==> config.mk <==
export PLATFORM = asap7
export DESIGN_NAME = program_loader
export DESIGN_NICKNAME = d
export VERILOG_FILES = /design/src/rtl/program_loader.sv
export SDC_FILE = /design/constraint.sdc
export NUM_CORES = 1
export LEC_CHECK = 0
export BUFFER_PORTS_ARGS = -buffer_cell BUFx2_ASAP7_75t_R
export CAP_MARGIN = 20
export CORE_ASPECT_RATIO = 0.5
export CORE_MARGIN = 1.2
export CORE_UTILIZATION = 53
export CORNER = WC
export DETAILED_ROUTE_END_ITERATION = 10
export PLACE_DENSITY_LB_ADDON = 0.25
export SYNTH_ARGS = -nofsm -noshare
export SYNTH_HDL_FRONTEND = slang
export SYNTH_SLANG_ARGS = --single-unit
==> constraint.sdc <==
# times in ps, capacitances in fF
create_clock -name clk -period 490 [get_ports clk]
set_input_delay 24.5 -clock clk [delete_from_list [all_inputs] [get_ports clk]]
set_output_delay 24.5 -clock clk [all_outputs]
set_load 1 [all_outputs]
==> src/rtl/program_loader.sv <==
// program_loader: boot-time loader from the UART_1 RX FIFO into program memory.
// Frame: SYNC_BYTE, LEN (instructions), LEN*4 data bytes (little-endian per
// instruction), then an optional CSUM byte.
// Optional feature: define PROGRAM_LOADER_CHECKSUM_EN to compile in the CSUM
// state and the checksum accumulator.
//
// Handshakes:
//   rx: a byte is taken in the cycle rx_flag=1 is registered (rx_data sampled
//       there); rx_use strobes high for exactly the following cycle, and
//       rx_flag is ignored during that strobe cycle so the FIFO can advance.
//   pm: pm_wr_ins is asserted only while pm_wr_idle=1; pm_addr_wr/pm_data_wr
//       are valid from that cycle and held until pm_wr_idle returns high.
module program_loader #(
    parameter int         PROGRAM_MEMORY_SIZE = 64,
    parameter int         PM_ADDR_WIDTH       = $clog2(PROGRAM_MEMORY_SIZE) + 2,
    parameter logic [7:0] SYNC_BYTE           = 8'hA5,
    parameter int         TIMEOUT_CYCLES      = 1_000_000,
    parameter int         TIMEOUT_WIDTH       = $clog2(TIMEOUT_CYCLES + 1)
) (
    input  logic                     clk,
    input  logic                     rst,
    input  logic [7:0]               rx_data,
    input  logic                     rx_flag,
    output logic                     rx_use,
    output logic [7:0]               pm_data_wr,
    output logic [PM_ADDR_WIDTH-1:0] pm_addr_wr,
    output logic                     pm_wr_ins,
    input  logic                     pm_wr_idle,
    output logic                     load_busy,
    output logic                     load_done,
    output logic                     load_error,
    output logic [7:0]               instr_count,
    output logic [2:0]               dbg_state
);

    // Remaining-byte counter must hold LEN*4 up to 4*PROGRAM_MEMORY_SIZE.
    localparam int CNT_WIDTH = PM_ADDR_WIDTH + 1;

    typedef enum logic [2:0] {
        S_IDLE     = 3'd0,
        S_LEN      = 3'd1,
        S_DATA_POP = 3'd2,
        S_DATA_WR  = 3'd3,
        S_WR_WAIT  = 3'd4,
`ifdef PROGRAM_LOADER_CHECKSUM_EN
        S_CSUM     = 3'd5,
`endif
        S_DONE     = 3'd6,
        S_ERR      = 3'd7
    } state_t;

    state_t                 state;
    state_t                 next_state;
    logic                   can_pop;
    logic                   do_pop;
    logic                   wait_state;
    logic                   timeout_hit;
    logic                   len_bad;
    logic                   wr_skip;
    logic [CNT_WIDTH-1:0]   byte_cnt;
    logic [7:0]             len_q;
    logic [TIMEOUT_WIDTH-1:0] tmo_cnt;
`ifdef PROGRAM_LOADER_CHECKSUM_EN
    logic [7:0]             csum_acc;
`endif

    // The cycle after a pop belongs to the FIFO, so never sample during rx_use.
    assign can_pop   = rx_flag && !rx_use;
    assign len_bad   = (rx_data == 8'd0) || ({24'd0, rx_data} > 32'(PROGRAM_MEMORY_SIZE));
    assign pm_wr_ins = (state == S_DATA_WR) && pm_wr_idle;
    assign load_done = (state == S_DONE);
    assign dbg_state = state;

    // State register.
    always_ff @(posedge clk) begin
        if (rst) state <= S_IDLE;
        else     state <= next_state;
    end

    // Next-state, pop decision and inter-byte timeout detection.
    always_comb begin
        next_state = state;
        do_pop     = 1'b0;
        wait_state = (state == S_LEN) || (state == S_DATA_POP);
`ifdef PROGRAM_LOADER_CHECKSUM_EN
        wait_state = wait_state || (state == S_CSUM);
`endif
        timeout_hit = wait_state && !rx_flag &&
                      (tmo_cnt == TIMEOUT_WIDTH'(TIMEOUT_CYCLES - 1));
        case (state)
            S_IDLE: begin
                if (can_pop) begin
                    do_pop = 1'b1;
                    if (rx_data == SYNC_BYTE) next_state = S_LEN;
                end
            end
            S_LEN: begin
                if (can_pop) begin
                    do_pop     = 1'b1;
                    next_state = len_bad ? S_ERR : S_DATA_POP;
                end else if (timeout_hit) begin
                    next_state = S_ERR;
                end
            end
            S_DATA_POP: begin
                if (can_pop) begin
                    do_pop     = 1'b1;
                    next_state = S_DATA_WR;
                end else if (timeout_hit) begin
                    next_state = S_ERR;
                end
            end
            S_DATA_WR: begin
                if (pm_wr_idle) next_state = S_WR_WAIT;
            end
            S_WR_WAIT: begin
                if (!wr_skip && pm_wr_idle) begin
                    if (byte_cnt == CNT_WIDTH'(1)) begin
`ifdef PROGRAM_LOADER_CHECKSUM_EN
                        next_state = S_CSUM;
`else
                        next_state = S_DONE;
`endif
                    end else begin
                        next_state = S_DATA_POP;
                    end
                end
            end
`ifdef PROGRAM_LOADER_CHECKSUM_EN
            S_CSUM: begin
                if (can_pop) begin
                    do_pop     = 1'b1;
                    next_state = (rx_data == csum_acc) ? S_DONE : S_ERR;
                end else if (timeout_hit) begin
                    next_state = S_ERR;
                end
            end
`endif
            S_DONE:  next_state = S_IDLE;
            S_ERR:   next_state = S_IDLE;
            default: next_state = S_IDLE;
        endcase
    end

    // Datapath: pop strobe, timeout counter, address/data, counters and flags.
    always_ff @(posedge clk) begin
        if (rst) begin
            rx_use      <= 1'b0;
            pm_data_wr  <= 8'd0;
            pm_addr_wr  <= '0;
            load_busy   <= 1'b0;
            load_error  <= 1'b0;
            instr_count <= 8'd0;
            byte_cnt    <= '0;
            len_q       <= 8'd0;
            tmo_cnt     <= '0;
            wr_skip     <= 1'b0;
`ifdef PROGRAM_LOADER_CHECKSUM_EN
            csum_acc    <= 8'd0;
`endif
        end else begin
            rx_use  <= do_pop;
            // The single skip cycle lets the memory drop pm_wr_idle first.
            wr_skip <= (state == S_DATA_WR) && (next_state == S_WR_WAIT);
            if (!wait_state || do_pop) tmo_cnt <= '0;
            else if (!rx_flag)         tmo_cnt <= tmo_cnt + TIMEOUT_WIDTH'(1);
            case (state)
                S_IDLE: begin
                    if (do_pop && rx_data == SYNC_BYTE) begin
                        load_busy  <= 1'b1;
                        load_error <= 1'b0;
                        pm_addr_wr <= '0;
`ifdef PROGRAM_LOADER_CHECKSUM_EN
                        csum_acc   <= 8'd0;
`endif
                    end
                end
                S_LEN: begin
                    if (do_pop && !len_bad) begin
                        len_q    <= rx_data;
                        byte_cnt <= CNT_WIDTH'({rx_data, 2'b00});
`ifdef PROGRAM_LOADER_CHECKSUM_EN
                        csum_acc <= rx_data;
`endif
                    end
                end
                S_DATA_POP: begin
                    if (do_pop) begin
                        pm_data_wr <= rx_data;
`ifdef PROGRAM_LOADER_CHECKSUM_EN
                        csum_acc   <= csum_acc + rx_data;
`endif
                    end
                end
                S_WR_WAIT: begin
                    if (!wr_skip && pm_wr_idle) begin
                        pm_addr_wr <= pm_addr_wr + PM_ADDR_WIDTH'(1);
                        byte_cnt   <= byte_cnt - CNT_WIDTH'(1);
                    end
                end
                default: ;
            endcase
            if (next_state == S_ERR && state != S_ERR) begin
                load_busy  <= 1'b0;
                load_error <= 1'b1;
            end
            if (next_state == S_DONE && state != S_DONE) begin
                load_busy   <= 1'b0;
                instr_count <= len_q;
            end
        end
    end

endmodule

==> Word level (Yosys, flattened, before mapping) <==
Index checks and enable logic that the tools add are counted.
{ "totals": {"elab_cells": 85, "output_inout_bits": 32, "input_bits": 12, "regBits": 68} }
{ "classes": {"add_sub_neg": 3, "order_cmp": 1, "eq_ne": 16, "mux": 21, "n_reduce_logical": 33} }
{ "op_table": {"columns": ["op", "count"], "rows": [
  ["two-way mux 3 bit", 9],
  ["adder 20 x 1 -> 20 bit (second input constant)", 1],
  ["== test 20 bit (second input constant)", 1],
  ["two-way mux 9 bit", 2],
  ["case mux 9 bit (2 select lines)", 1],
  ["two-way mux 8 bit", 2],
  ["case mux 8 bit (2 select lines)", 1],
  ["== test 3 bit (second input constant)", 5],
  ["case mux 3 bit (5 select lines)", 1],
  ["logical AND 1 bit", 10],
  ["== test 9 x 1 -> 1 bit (second input constant)", 1],
  ["subtractor 9 x 1 -> 9 bit (second input constant)", 1],
  ["adder 8 x 1 -> 8 bit (second input constant)", 1],
  ["== test 8 bit (second input constant)", 1],
  ["greater-than comparator 8 x 7 -> 1 bit (second input constant)", 1],
  ["zero test 8 bit", 1],
  ["AND reduction 2 bit", 4],
  ["nonzero test 2 bit", 4],
  ["== test 3 x 2 -> 1 bit (second input constant)", 2],
  ["inequality test 3 bit (second input constant)", 2],
  ["AND reduction 3 bit", 2],
  ["OR reduction 3 bit", 2],
  ["zero test 1 bit", 5],
  ["two-way mux 1 bit", 5],
  ["6 further kinds", 9]
]} }

==> Depth between registers and ports, before layout <==
Gate-level depths: netlist of the first run.
{ "depth": {"ltp_word": 11, "ltp_mapped": 9, "mapped_depth_nobuf": 6} }

==> Worst setup path after synthesis of the first run <==
No wires, ideal clock.
{ "synth_timing": {"kind": "reg-to-reg", "from": "register tmo_cnt[0]", "to": "register tmo_cnt[19]", "setup_ps": 28.1, "path_slack_ps": -77.4, "required_time_ps": 461.9, "path_buffers": 1, "arrival_time_ps": 539.3, "period_less_slack_ps": 567.4, "stages_incl_launch_ff": 8, "path_cell_list": "DFFHQNx1 OR5x1 OR5x2 OR5x1 BUFx3 OR4x1 XOR2x2 AND2x2"} }
{ "synth_via": {"elab_chain_cells": 1} }
{ "synth_lines": {"columns": ["item", "line_no", "rtl"], "rows": [
  ["from (decl)", "62", "logic [TIMEOUT_WIDTH-1:0] tmo_cnt;"],
  ["from (signal assigned)", "166", "else if (!rx_flag) tmo_cnt <= tmo_cnt + TIMEOUT_WIDTH'(1);"],
  ["adder 20 x 1 -> 20 bit", "166", null]
]} }
No other way between the ends.
A chain may end at the register's enable or synchronous reset.

==> Worst setup path in the final report of the first run <==
{ "layout_timing": {"from": "register tmo_cnt[1]", "to": "register instr_count[6]"} }
{ "layout_via": {"elab_chain_cells": 7, "elab_cells_between_ends": 8, "cone_classes": "eq/ne (2); mux (4); reduce/logical (2)"} }
{ "layout_lines": {"columns": ["item", "line_no", "rtl"], "rows": [
  ["== test 20 bit *", "89", "(tmo_cnt == TIMEOUT_WIDTH'(TIMEOUT_CYCLES - 1));"],
  ["logical AND 1 bit *", "88", "timeout_hit = wait_state && !rx_flag &&"],
  ["two-way mux 3 bit *", "101, 109", null],
  ["two-way mux 3 bit, on equally long branches", "106, 98", null],
  ["case mux 3 bit (5 select lines) *", "90", "case (state)"],
  ["== test 3 bit *", "207", "if (next_state == S_DONE && state != S_DONE) begin"],
  ["logical AND 1 bit *", "207", null],
  ["to (signal assigned)", "209", "instr_count <= len_q;"],
  ["to (decl)", "32", "output logic [7:0] instr_count,"]
]} }
Every way passes the cells marked *; elsewhere a longest branch is shown, timed or not.

==> results of run 1 <==
## critical path, stage by stage (launching register included)
cell and delay (ps):
DFFHQNx1 84, OR5x1 88, OR3x1 54, OR4x2 76, OA211x2 62, AO221x2 79, AOI221x1 32
## where the power goes
group / switching [mW] / internal (mW)
logic: 0.00597 / 0.00407
registers: 0.0000580 / 0.129
clock network: 0.0475 / 0.0642
## cell usage after synthesis (all sizes together)
cell,count,area share [%]
OA21,10,2.0
AND2,17,3.0
AOI221,8,3.2
BUF,39,5.8
AND3,28,4.9
OA211,20,4.6
NOR3,1,0.32
NAND3,1,0.32
XOR2,5,1.6
AO31,2,0.93
AO32,2,0.46
AND5,3,0.69
AOI21,12,2.8
AO21,19,3.3
AO22,2,0.52
OR3,13,2.3
AOI22,1,0.29
XNOR2,4,1.3
DFFHQN,68,39
AO221,2,0.58
OAI21,10,2.3
OR5,6,1.4
INV,40,3.5
NAND2,46,8.0
AND4,7,1.4
OR4,9,1.9
OR2,13,2.4
NOR2,5,0.87
## cell type report
cell class / instances / area [um^2] / share of cell area [%]
sequential: 68 / 19.8 / 33.9
timing repair buffer: 100 / 7.45 / 12.7
clock inverter: 3 / 0.248 / 0.423
inverter: 40 / 1.76 / 3.01
clock buffer: 13 / 1.97 / 3.36
tap: 48 / 1.40 / 2.39
multi-input combinational: 246 / 25.9 / 44.2
## final timing paths
path	endpoint	slack, ps	startpoint	cells after the start
worst min-delay path	load_busy	9	rst	3
worst max-delay path	instr_count[6]	-12	tmo_cnt[1]	6
worst min register to register	instr_count[1]	91	instr_count[1]	1
worst max register to register	instr_count[6]	-12	tmo_cnt[1]	6
## state kept, by name (all words and copies together), names as in the netlist
signal       flops
pm_addr_wr       8
tmo_cnt         20
rx_use           1
load_busy        1
len_q            8
load_error       1
dbg_state        3
byte_cnt         9
wr_skip          1
pm_data_wr       8
instr_count      8
## per-stage QoR
step	setup slack, ps	cells	utilization, %
finish	-12.4	518	65.9
global route	-27.5	518	65.9
CTS	-9.49	514	65.5
detailed placement	-34.6	486	62.0
global placement	-25.7	486	62.0
floorplan	-72.7	393	-
## layer usage
layer,up-vias,track usage [%],wire length [um]
M1,1486,-,-
M7,-,0,0
M3,193,16.1,474
M2,1934,16.2,358
M5,0,1.88,26
M4,43,3.30,79
M6,0,0,0
## logic make-up after synthesis
group | after synthesis | synth area share [%]
xor+xnor | 9 | 2.87
compound gates | 88 | 21.1
simple gates | 149 | 27.4
flops | 68 | 39.4
buf+inv | 79 | 9.32
## timing repair
item                                    4_1_cts  5_1_grt
setup buffers                                 4        2
gates resized for setup                       1        1
hold buffers                                  8        2
pin swaps                                    10        7
endpoints found under the hold margin        15        2
endpoints found under the setup margin       13       13
==> results.txt, run 1 <==
status: finished with violations
failing checks: setup timing
Tot Pwr: 0.251 mW
synthesis-stage register bit count: 68
fin crit period: 502 ps
CTS tree: built
register area share after synthesis: 39.4%
initial core utilization: 56.7%
Ports: 44
Die Wd: 16.2 um
VDD IR max: 1.36 mV
Ys Warns: 1
Final Hold Viols: 0
Worst Max-Slew Pin Slew: 206 ps
Syn Inst Count: 393
Vias per Instance: 7.06
most common cell after layout, fill and taps aside: BUFx2
HPWL after DPL: 696 um
setup violators final: 11
# DRC: 0
max-slew violations: 0
Clock transition at path regs: 33 ps
CTS Sinks: 68
Max FO, Critical Path: 8
clock tree buffer depth: 2
Clock Latency Late Sink: 92 ps
Post-DP Area: 55.1 um^2
Core Region: 88.9 um^2
Vias: 3656
full die area: 150 um^2
RSZ-0062 raised after global routing: yes
CTS Buf Count: 9
All-Layer GR Usage: 7.75%
worst setup margin: -12.4 ps
required time worst endpoint: 555 ps
Synth cell types: 33
WL final: 939 um
Rel. slew slack: 35.6%
drt first pass iters: 4
n_diodes: 0
TNS Setup: -89.0 ps
critical path arrival: 568 ps
Crit. End Element: flop
most frequent cells in the layout: BUFx2, DFFHQNx1, NAND2x1, INVx1, AND3x1
worst hold-check path type: input port to flop
DRT antenna net count: 0
WL/cell: 1.81 um
vias in the first global route: 3388
static leakage power: 843 nW
Final period util: 103%
synthesized area: 50.4 um^2
FP Rows: 24
max-cap viol count: 0
Net count, final: 477
share of cells above drive strength 1: 41.3%
Syn Area/Cell: 0.128 um^2
CTS Root Cell: BUFx4
largest net degree at the start of global routing: 22
total congestion overflow: 0
fmax: 1.99 GHz
worst hold margin: 8.53 ps
global placer's final weighted congestion: 0.565
global-route wire length before repair: 1.53 mm
Filler cells: 468
count of input and output buffers: 43
Setup CP Type: flop to flop
Layout area overhead: 16.2%
clk_skew: 6.74 ps
pwr/cell area: 4290 mW/mm^2
Post-Syn Nets: 405
initial DRC count: 109
Finished Cell Area: 58.5 um^2
CP Launch Type: flop
die span in y: 9.29 um
htree depth: 3
No activity file was read; power rests on OpenSTA's default activity.
==> inputs of run 2 (changes only) <==
--- a/config.mk
+++ b/config.mk
@@ -9,7 +9,7 @@
 export CAP_MARGIN = 20
 export CORE_ASPECT_RATIO = 0.5
 export CORE_MARGIN = 1.2
-export CORE_UTILIZATION = 53
+export CORE_UTILIZATION = 40
 export CORNER = WC
 export DETAILED_ROUTE_END_ITERATION = 10
 export PLACE_DENSITY_LB_ADDON = 0.25
==> results.txt, run 2 (synthesis gave the netlist of run 1 again) <==
Placed Cells: 499 (+2.7%)
DRT antenna net count: 0 (unchanged)
Setup CP Type: flop to flop
max-slew violations: 0 (unchanged)
Critical path origin: tmo_cnt[1]
n_diodes: 0 (unchanged)
Final Hold Viols: 0 (unchanged)
Rel. slew slack: 33.6% (-2.0 points)
worst setup margin: -6.16 ps (+6.24 ps)
most common cell after layout, fill and taps aside: BUFx2
R2R cell count: 6 (unchanged)
Vias: 3621 (-0.96%)
max-cap viol count: 0 (unchanged)
initial core utilization: 42.1% (-15 points)
fmax: 2.02 GHz (+1.3%)
M3 WL post-DR: 411 um (-13%)
CP endpoint: instr_count[2]
total congestion overflow: 0 (unchanged)
Final period util: 101% (-1.3 points)
Core Util, Final: 49.0% (-17 points)
reg2reg setup slack: -6 ps (+6 ps)
Worst Max-Slew Pin Slew: 212 ps (+6.52 ps)
drt first pass iters: 2 (-2)
fin crit period: 496 ps (-6.24 ps)
CP Launch Type: flop
CP max stage cell: OR5x1
CTS Buf Count: 9 (unchanged)
full die area: 189 um^2 (+26%)
Ports: 44 (unchanged)
Layout area overhead: 16.3% (about the same)
critical path arrival: 559 ps (-9 ps)
RSZ-0062 raised after global routing: yes
Largest regs: tmo_cnt: 20 flops, byte_cnt: 9 flops
CTS Sinks: 68 (unchanged)
wl on M2: 425 um (+19%)
All-Layer GR Usage: 6.19% (-1.6 points)
M4 WL: 54 um (-32%)
HPWL after DPL: 674 um (-3.2%)
Max FO, Critical Path: 8 (unchanged)
setup violators final: 9 (-2)
worst hold margin: 4.46 ps (-4.06 ps)
CTS Root Cell: BUFx4
Die Wd: 18.3 um (+13%)
failing checks: setup timing
Vias per Instance: 6.84 (-3.0%)
htree depth: 3 (unchanged)
die span in y: 10.3 um (+11%)
count of input and output buffers: 43 (unchanged)
largest net degree at the start of global routing: 22 (unchanged)
Core Region: 120 um^2 (+35%)
Crit Reg-Reg Startpoint: tmo_cnt[1]
global-route wire length before repair: 1.54 mm (+0.20%)
# DRC: 0 (unchanged)
sequence of cells on the critical path: OR5x1 > OR3x1 > OR4x2 > OA211x2 > AO221x2 > AOI221x1
WL/cell: 1.76 um (-3.1%)
VDD IR max: 1.16 mV (-15%)
CTS tree: built
Tot Pwr: 0.221 mW (-12%)
global placer's final weighted congestion: 0.543 (-3.9%)
Slowest Stage Delay on Critical Path: 86 ps (-2 ps)
status: finished with violations
Largest register FFs: 20 (unchanged)
Filler cells: 639 (+37%)
Clock Latency Late Sink: 91 ps (about the same)
pwr/cell area: 3780 mW/mm^2 (-12%)
share of cells above drive strength 1: 41.6% (+0.37 points)
Net count, final: 481 (+0.84%)
Clock transition at path regs: 32 ps (about the same)
worst r2r dst: instr_count[2]
static leakage power: 845 nW (+0.29%)
clk_skew: 7.06 ps (+0.318 ps)
FP Rows: 28 (+17%)
initial DRC count: 47 (-57%)
worst hold-check path type: input port to flop
Most flops, register: tmo_cnt
WL final: 929 um (-1.1%)
most frequent cells in the layout: BUFx2, DFFHQNx1, NAND2x1, INVx1, AND3x1
required time worst endpoint: 553 ps (-3 ps)
Cell Count, Final, Fillers Out: 529 (+2.1%)
clock tree buffer depth: 2 (unchanged)
Crit. End Element: flop
vias in the first global route: 3280 (-3.2%)
==> run 2: cell types whose count changed in the layout (fill, tap and decap cells not counted), sizes merged <==
cell  previous run  this run
INV             43        41
BUF            113       118
==> run 2: what timing repair did <==
action | in CTS | in global routing
hold buffers | 9 | 0
hold endpoints to repair | 20 | 0
pin swaps | 8 | 8
gates resized for setup | 3 | 4
gates cloned | 0 | 0
setup buffers | 3 | 3
setup endpoints to repair | 12 | 15
==> run 2: worst max-delay path, delay by kind of cell, from the launching register on <==
family             cells  cell delay [ps]
and+or+nand+nor        3              215
AOI/OAI and AO/OA      3              169
DFF                    1               84
==> run 2: power by group <==
group | switching (mW) | internal, mW | total [mW] | leakage (nW)
Sequential | 0.000109 | 0.129 | 0.129 | 170
Clock | 0.0434 | 0.0382 | 0.0816 | 23.5
Combinational | 0.00584 | 0.00398 | 0.0105 | 651
==> run 2: how the worst min path moves through the flow <==
stage	startpoint	endpoint	cells past startpoint
final	rx_flag	tmo_cnt[1]	4
after global routing	rx_flag	tmo_cnt[1]	4
after CTS	rx_flag	tmo_cnt[1]	4
after detailed placement	rx_data[7]	pm_data_wr[7]	2
after global placement	rx_data[7]	pm_data_wr[7]	2
after floorplan	rx_flag	tmo_cnt[1]	2
==> run 2: area by class of cell <==
cell class | count | area, um^2 | area share (%)
timing repair buffer | 104 | 7.99 | 13.6
multi-input combinational | 246 | 25.9 | 44.2
sequential | 68 | 19.8 | 33.8
clock inverter | 1 | 0.0729 | 0.124
tap | 56 | 1.63 | 2.79
clock buffer | 14 | 1.41 | 2.41
inverter | 40 | 1.76 | 3.01
==> run 2: through the flow <==
stage          TNS (ps)  worst slack [ps]  cell area, um^2
2_1_floorplan      -572             -72.7             50.4
3_3_place_gp       -129             -22.3             55.8
3_5_place_dp       -203             -28.8             55.8
4_1_cts           -64.3             -7.76             58.3
5_1_grt            -172             -18.7             58.6
6_report          -41.8             -6.16             58.6
==> run 2: routing by layer <==
layer | global-route usage, % | part of all wire [%]
M2 | 14.9 | 46
M3 | 10.8 | 44
M4 | 2.36 | 5.8
M5 | 2.20 | 4.1
M6 | 0 | 0
M7 | 0 | 0
==> inputs of run 3 (changes only) <==
--- a/config.mk
+++ b/config.mk
@@ -5,6 +5,7 @@
 export SDC_FILE = /design/constraint.sdc
 export NUM_CORES = 1
 export LEC_CHECK = 0
+export ABC_AREA = 1
 export BUFFER_PORTS_ARGS = -buffer_cell BUFx2_ASAP7_75t_R
 export CAP_MARGIN = 20
 export CORE_ASPECT_RATIO = 0.5
==> results.txt, run 3 <==
most frequent cells in the layout: INVx1, BUFx2, DFFHQNx1, NAND2x1, NOR2x1
Synth cell types: 34 (+3.0%)
Die Wd: 19.3 um (+5.7%)
WL/cell: 1.64 um (-6.6%)
Synth Flop Type: DFFHQNx1
VDD IR max: 1.05 mV (-9.5%)
CTS Buf Count: 9 (unchanged)
Slowest Stage Delay on Critical Path: 113 ps (+26 ps)
Vias per Instance: 6.36 (-7.1%)
Syn Inst Count: 487 (+24%)
CTS Root Cell: BUFx4
critical path arrival: 535 ps (-24 ps)
share of cells above drive strength 1: 32.4% (-9.2 points)
Post-Syn Nets: 499 (+23%)
global-route wire length before repair: 1.64 mm (+7.0%)
max-slew violations: 0 (unchanged)
Critical Path Most Common Cell: NAND2x2
DRT antenna net count: 0 (unchanged)
M4 WL: 55 um (+1.9%)
Layout area overhead: 10.5%
htree depth: 3 (unchanged)
M4 usage: 2.30% (-0.058 points)
Syn Area/Cell: 0.117 um^2 (-8.4%)
Psw: 0.0505 mW (+2.4%)
Ports: 44 (unchanged)
drt first pass iters: 2 (unchanged)
vias in the first global route: 3652 (+11%)
CP max stage cell: DFFHQNx1
register area share after synthesis: 34.7% (-4.7 points)
die span in y: 10.9 um (+5.0%)
max-cap viol count: 0 (unchanged)
Vias: 3836 (+5.9%)
Filler cells: 716 (+12%)
GRT busiest layer: M2
# DRC: 0 (unchanged)
share of power burned in registers: 57.4% (-1.0 points)
Post-DP Area: 60.3 um^2 (+8.0%)
switch share: 22.4% (+0.13 points)
largest family of logic cells by synthesized area: simple AND/OR/NAND/NOR gates
Net count, final: 552 (+15%)
full die area: 210 um^2 (+11%)
synthesized area: 57.2 um^2 (+14%)
All-Layer GR Usage: 6.02% (-0.17 points)
synthesis-stage register bit count: 68 (unchanged)
Max FO, Critical Path: 7 (-1)
Finished Cell Area: 63.2 um^2 (+7.9%)
Largest register FFs: 20 (unchanged)
TNS Setup: 0 ps (+41.8 ps)
R2R cell count: 10 (+4)
Core Util, Final: 46.3% (-2.7 points)
sequence of cells on the critical path: OA21x2 > NAND2x2 > NOR2x2 > NAND2x2 > AND3x1 > INVx1 > OAI21x1 > BUFx2 > NAND3x1 > AOI21x1
Int Pwr: 0.174 mW (+1.6%)
Placed Cells: 571 (+14%)
Setup CP Type: flop to flop
synth top area cells: DFFHQNx1, NAND2x1, INVx1
total congestion overflow: 0 (unchanged)
Tot Pwr: 0.225 mW (+1.8%)
top-count cell post-synth: INVx1
Clock transition at path regs: 33 ps (+2 ps)
n_diodes: 0 (unchanged)
M3 WL post-DR: 449 um (+9.2%)
most common cell after layout, fill and taps aside: INVx1
required time worst endpoint: 557 ps (+4 ps)
CP Launch Type: flop
Worst Max-Slew Pin Slew: 139 ps (-73.5 ps)
post-synthesis simple-gate area fraction: 29.4% (+2.0 points)
CTS Sinks: 68 (unchanged)
pwr/cell area: 3570 mW/mm^2 (-5.6%)
setup violators final: 0 (-9)
WL final: 989 um (+6.5%)
ys async rst share: 0% (unchanged)
FP Rows: 30 (+7.1%)
Final period util: 95.5% (-5.7 points)
largest net degree at the start of global routing: 24 (+9.1%)
Clock Latency Late Sink: 91 ps (about the same)
hold depth: 3 (-1)
fmax: 2.14 GHz (+6.0%)
Most flops, register: tmo_cnt
status: complete, no violations
Final Hold Viols: 0 (unchanged)
initial DRC count: 85 (+81%)
Compound-Gate Fraction of Synth Area: 22.0% (+0.93 points)
CTS tree: built
HPWL after DPL: 771 um (+14%)
xor/xnor share of the synthesized area: 0.841% (-2.0 points)
fin crit period: 468 ps (-28.0 ps)
global placer's final weighted congestion: 0.543 (about the same)
adder-cell share of the synthesized area: 0% (unchanged)
initial core utilization: 41.9% (-0.20 points)
GRT M2 Usage: 14.1% (-0.76 points)
Core Region: 136 um^2 (+14%)
Rel. slew slack: 56.6% (+23 points)
M3 usage in global routing: 11.0% (+0.23 points)
count of input and output buffers: 43 (unchanged)
Cell Count, Final, Fillers Out: 603 (+14%)
Yosys top cell area share: 34.7% (-4.7 points)
Largest regs: tmo_cnt: 20 flops, byte_cnt: 9 flops
clk_skew: 5.97 ps (-1.09 ps)
top post-synthesis cells by count: INVx1, DFFHQNx1, NAND2x1
Crit. End Element: flop
wl on M2: 449 um (+5.6%)
Clock power frac: 37.2% (+0.3 points)
clock tree buffer depth: 2 (unchanged)
Logic pwr share: 5.4% (+0.7 points)
leading area contributor after synthesis: DFFHQNx1
Ys Warns: 1 (unchanged)
worst hold-check path type: input port to flop
static leakage power: 845 nW (about the same)
run 3: worst max-delay path: cells and delay by family, from the launching register on:
kind | cells | cell delay, ps
buffers and inverters | 2 | 73
AOI/OAI and AO/OA | 3 | 119
and+or+nand+nor | 5 | 138
DFF | 1 | 113
run 3: cells by family (layout without fill, tap and decap cells):
| family | Yosys count | count (layout) |
|---|---|---|
| and+or+nand+nor | 171 | 171 |
| buffers and inverters | 131 | 187 |
| AOI/OAI and AO/OA | 114 | 114 |
| DFF | 68 | 68 |
| xor gates and xnor gates | 3 | 3 |
run 3: repair_timing:
action                     4_1_cts  5_1_grt
hold endpoints to repair        13        0
hold buffers                    12        0
gates resized for setup          0        0
setup endpoints to repair        0        8
setup buffers                    0        6
run 3: per-stage QoR:
step,hold WS (ps),setup WS [ps]
2_1_floorplan,28.4,54.6
3_3_place_gp,64.3,23.6
3_5_place_dp,65.0,20.4
4_1_cts,1.13,14.0
5_1_grt,0.119,-0.482
6_report,0.521,21.8
run 3: final cells by class:
| class | count | area (um^2) | area share (%) |
|---|---|---|---|
| timing repair buffer | 77 | 5.76 | 9.11 |
| tap | 60 | 1.75 | 2.77 |
| clock inverter | 1 | 0.0729 | 0.115 |
| inverter | 96 | 4.46 | 7.06 |
| multi-input combinational | 288 | 29.9 | 47.3 |
| clock buffer | 13 | 1.43 | 2.26 |
| sequential | 68 | 19.8 | 31.4 |
run 3: path summary, 6_finish.rpt:
kind | start | to | slack [ps]
worst max register to register | dbg_state[1] | instr_count[2] | 22
worst min-delay path | rst | byte_cnt[0] | 0.5
worst max-delay path | dbg_state[1] | instr_count[2] | 22
worst min register to register | pm_addr_wr[2] | pm_addr_wr[2] | 87
run 3: power by group through the flow:
stage / clock [mW] / sequential (mW) / combinational (mW)
after detailed placement: 0 / 0.134 / 0.0109
after CTS: 0.0851 / 0.129 / 0.0122
after global placement: 0 / 0.134 / 0.0109
after floorplan: 0 / 0.134 / 0.00788
after global routing: 0.0898 / 0.129 / 0.0129
final: 0.0839 / 0.129 / 0.0121
run 3: routing by layer:
metal	part of all wire (%)	up-vias
M1	-	1640
M5	3.5	0
M2	45	2050
M6	0	0
M4	5.6	37
M7	0	-
M3	45	109
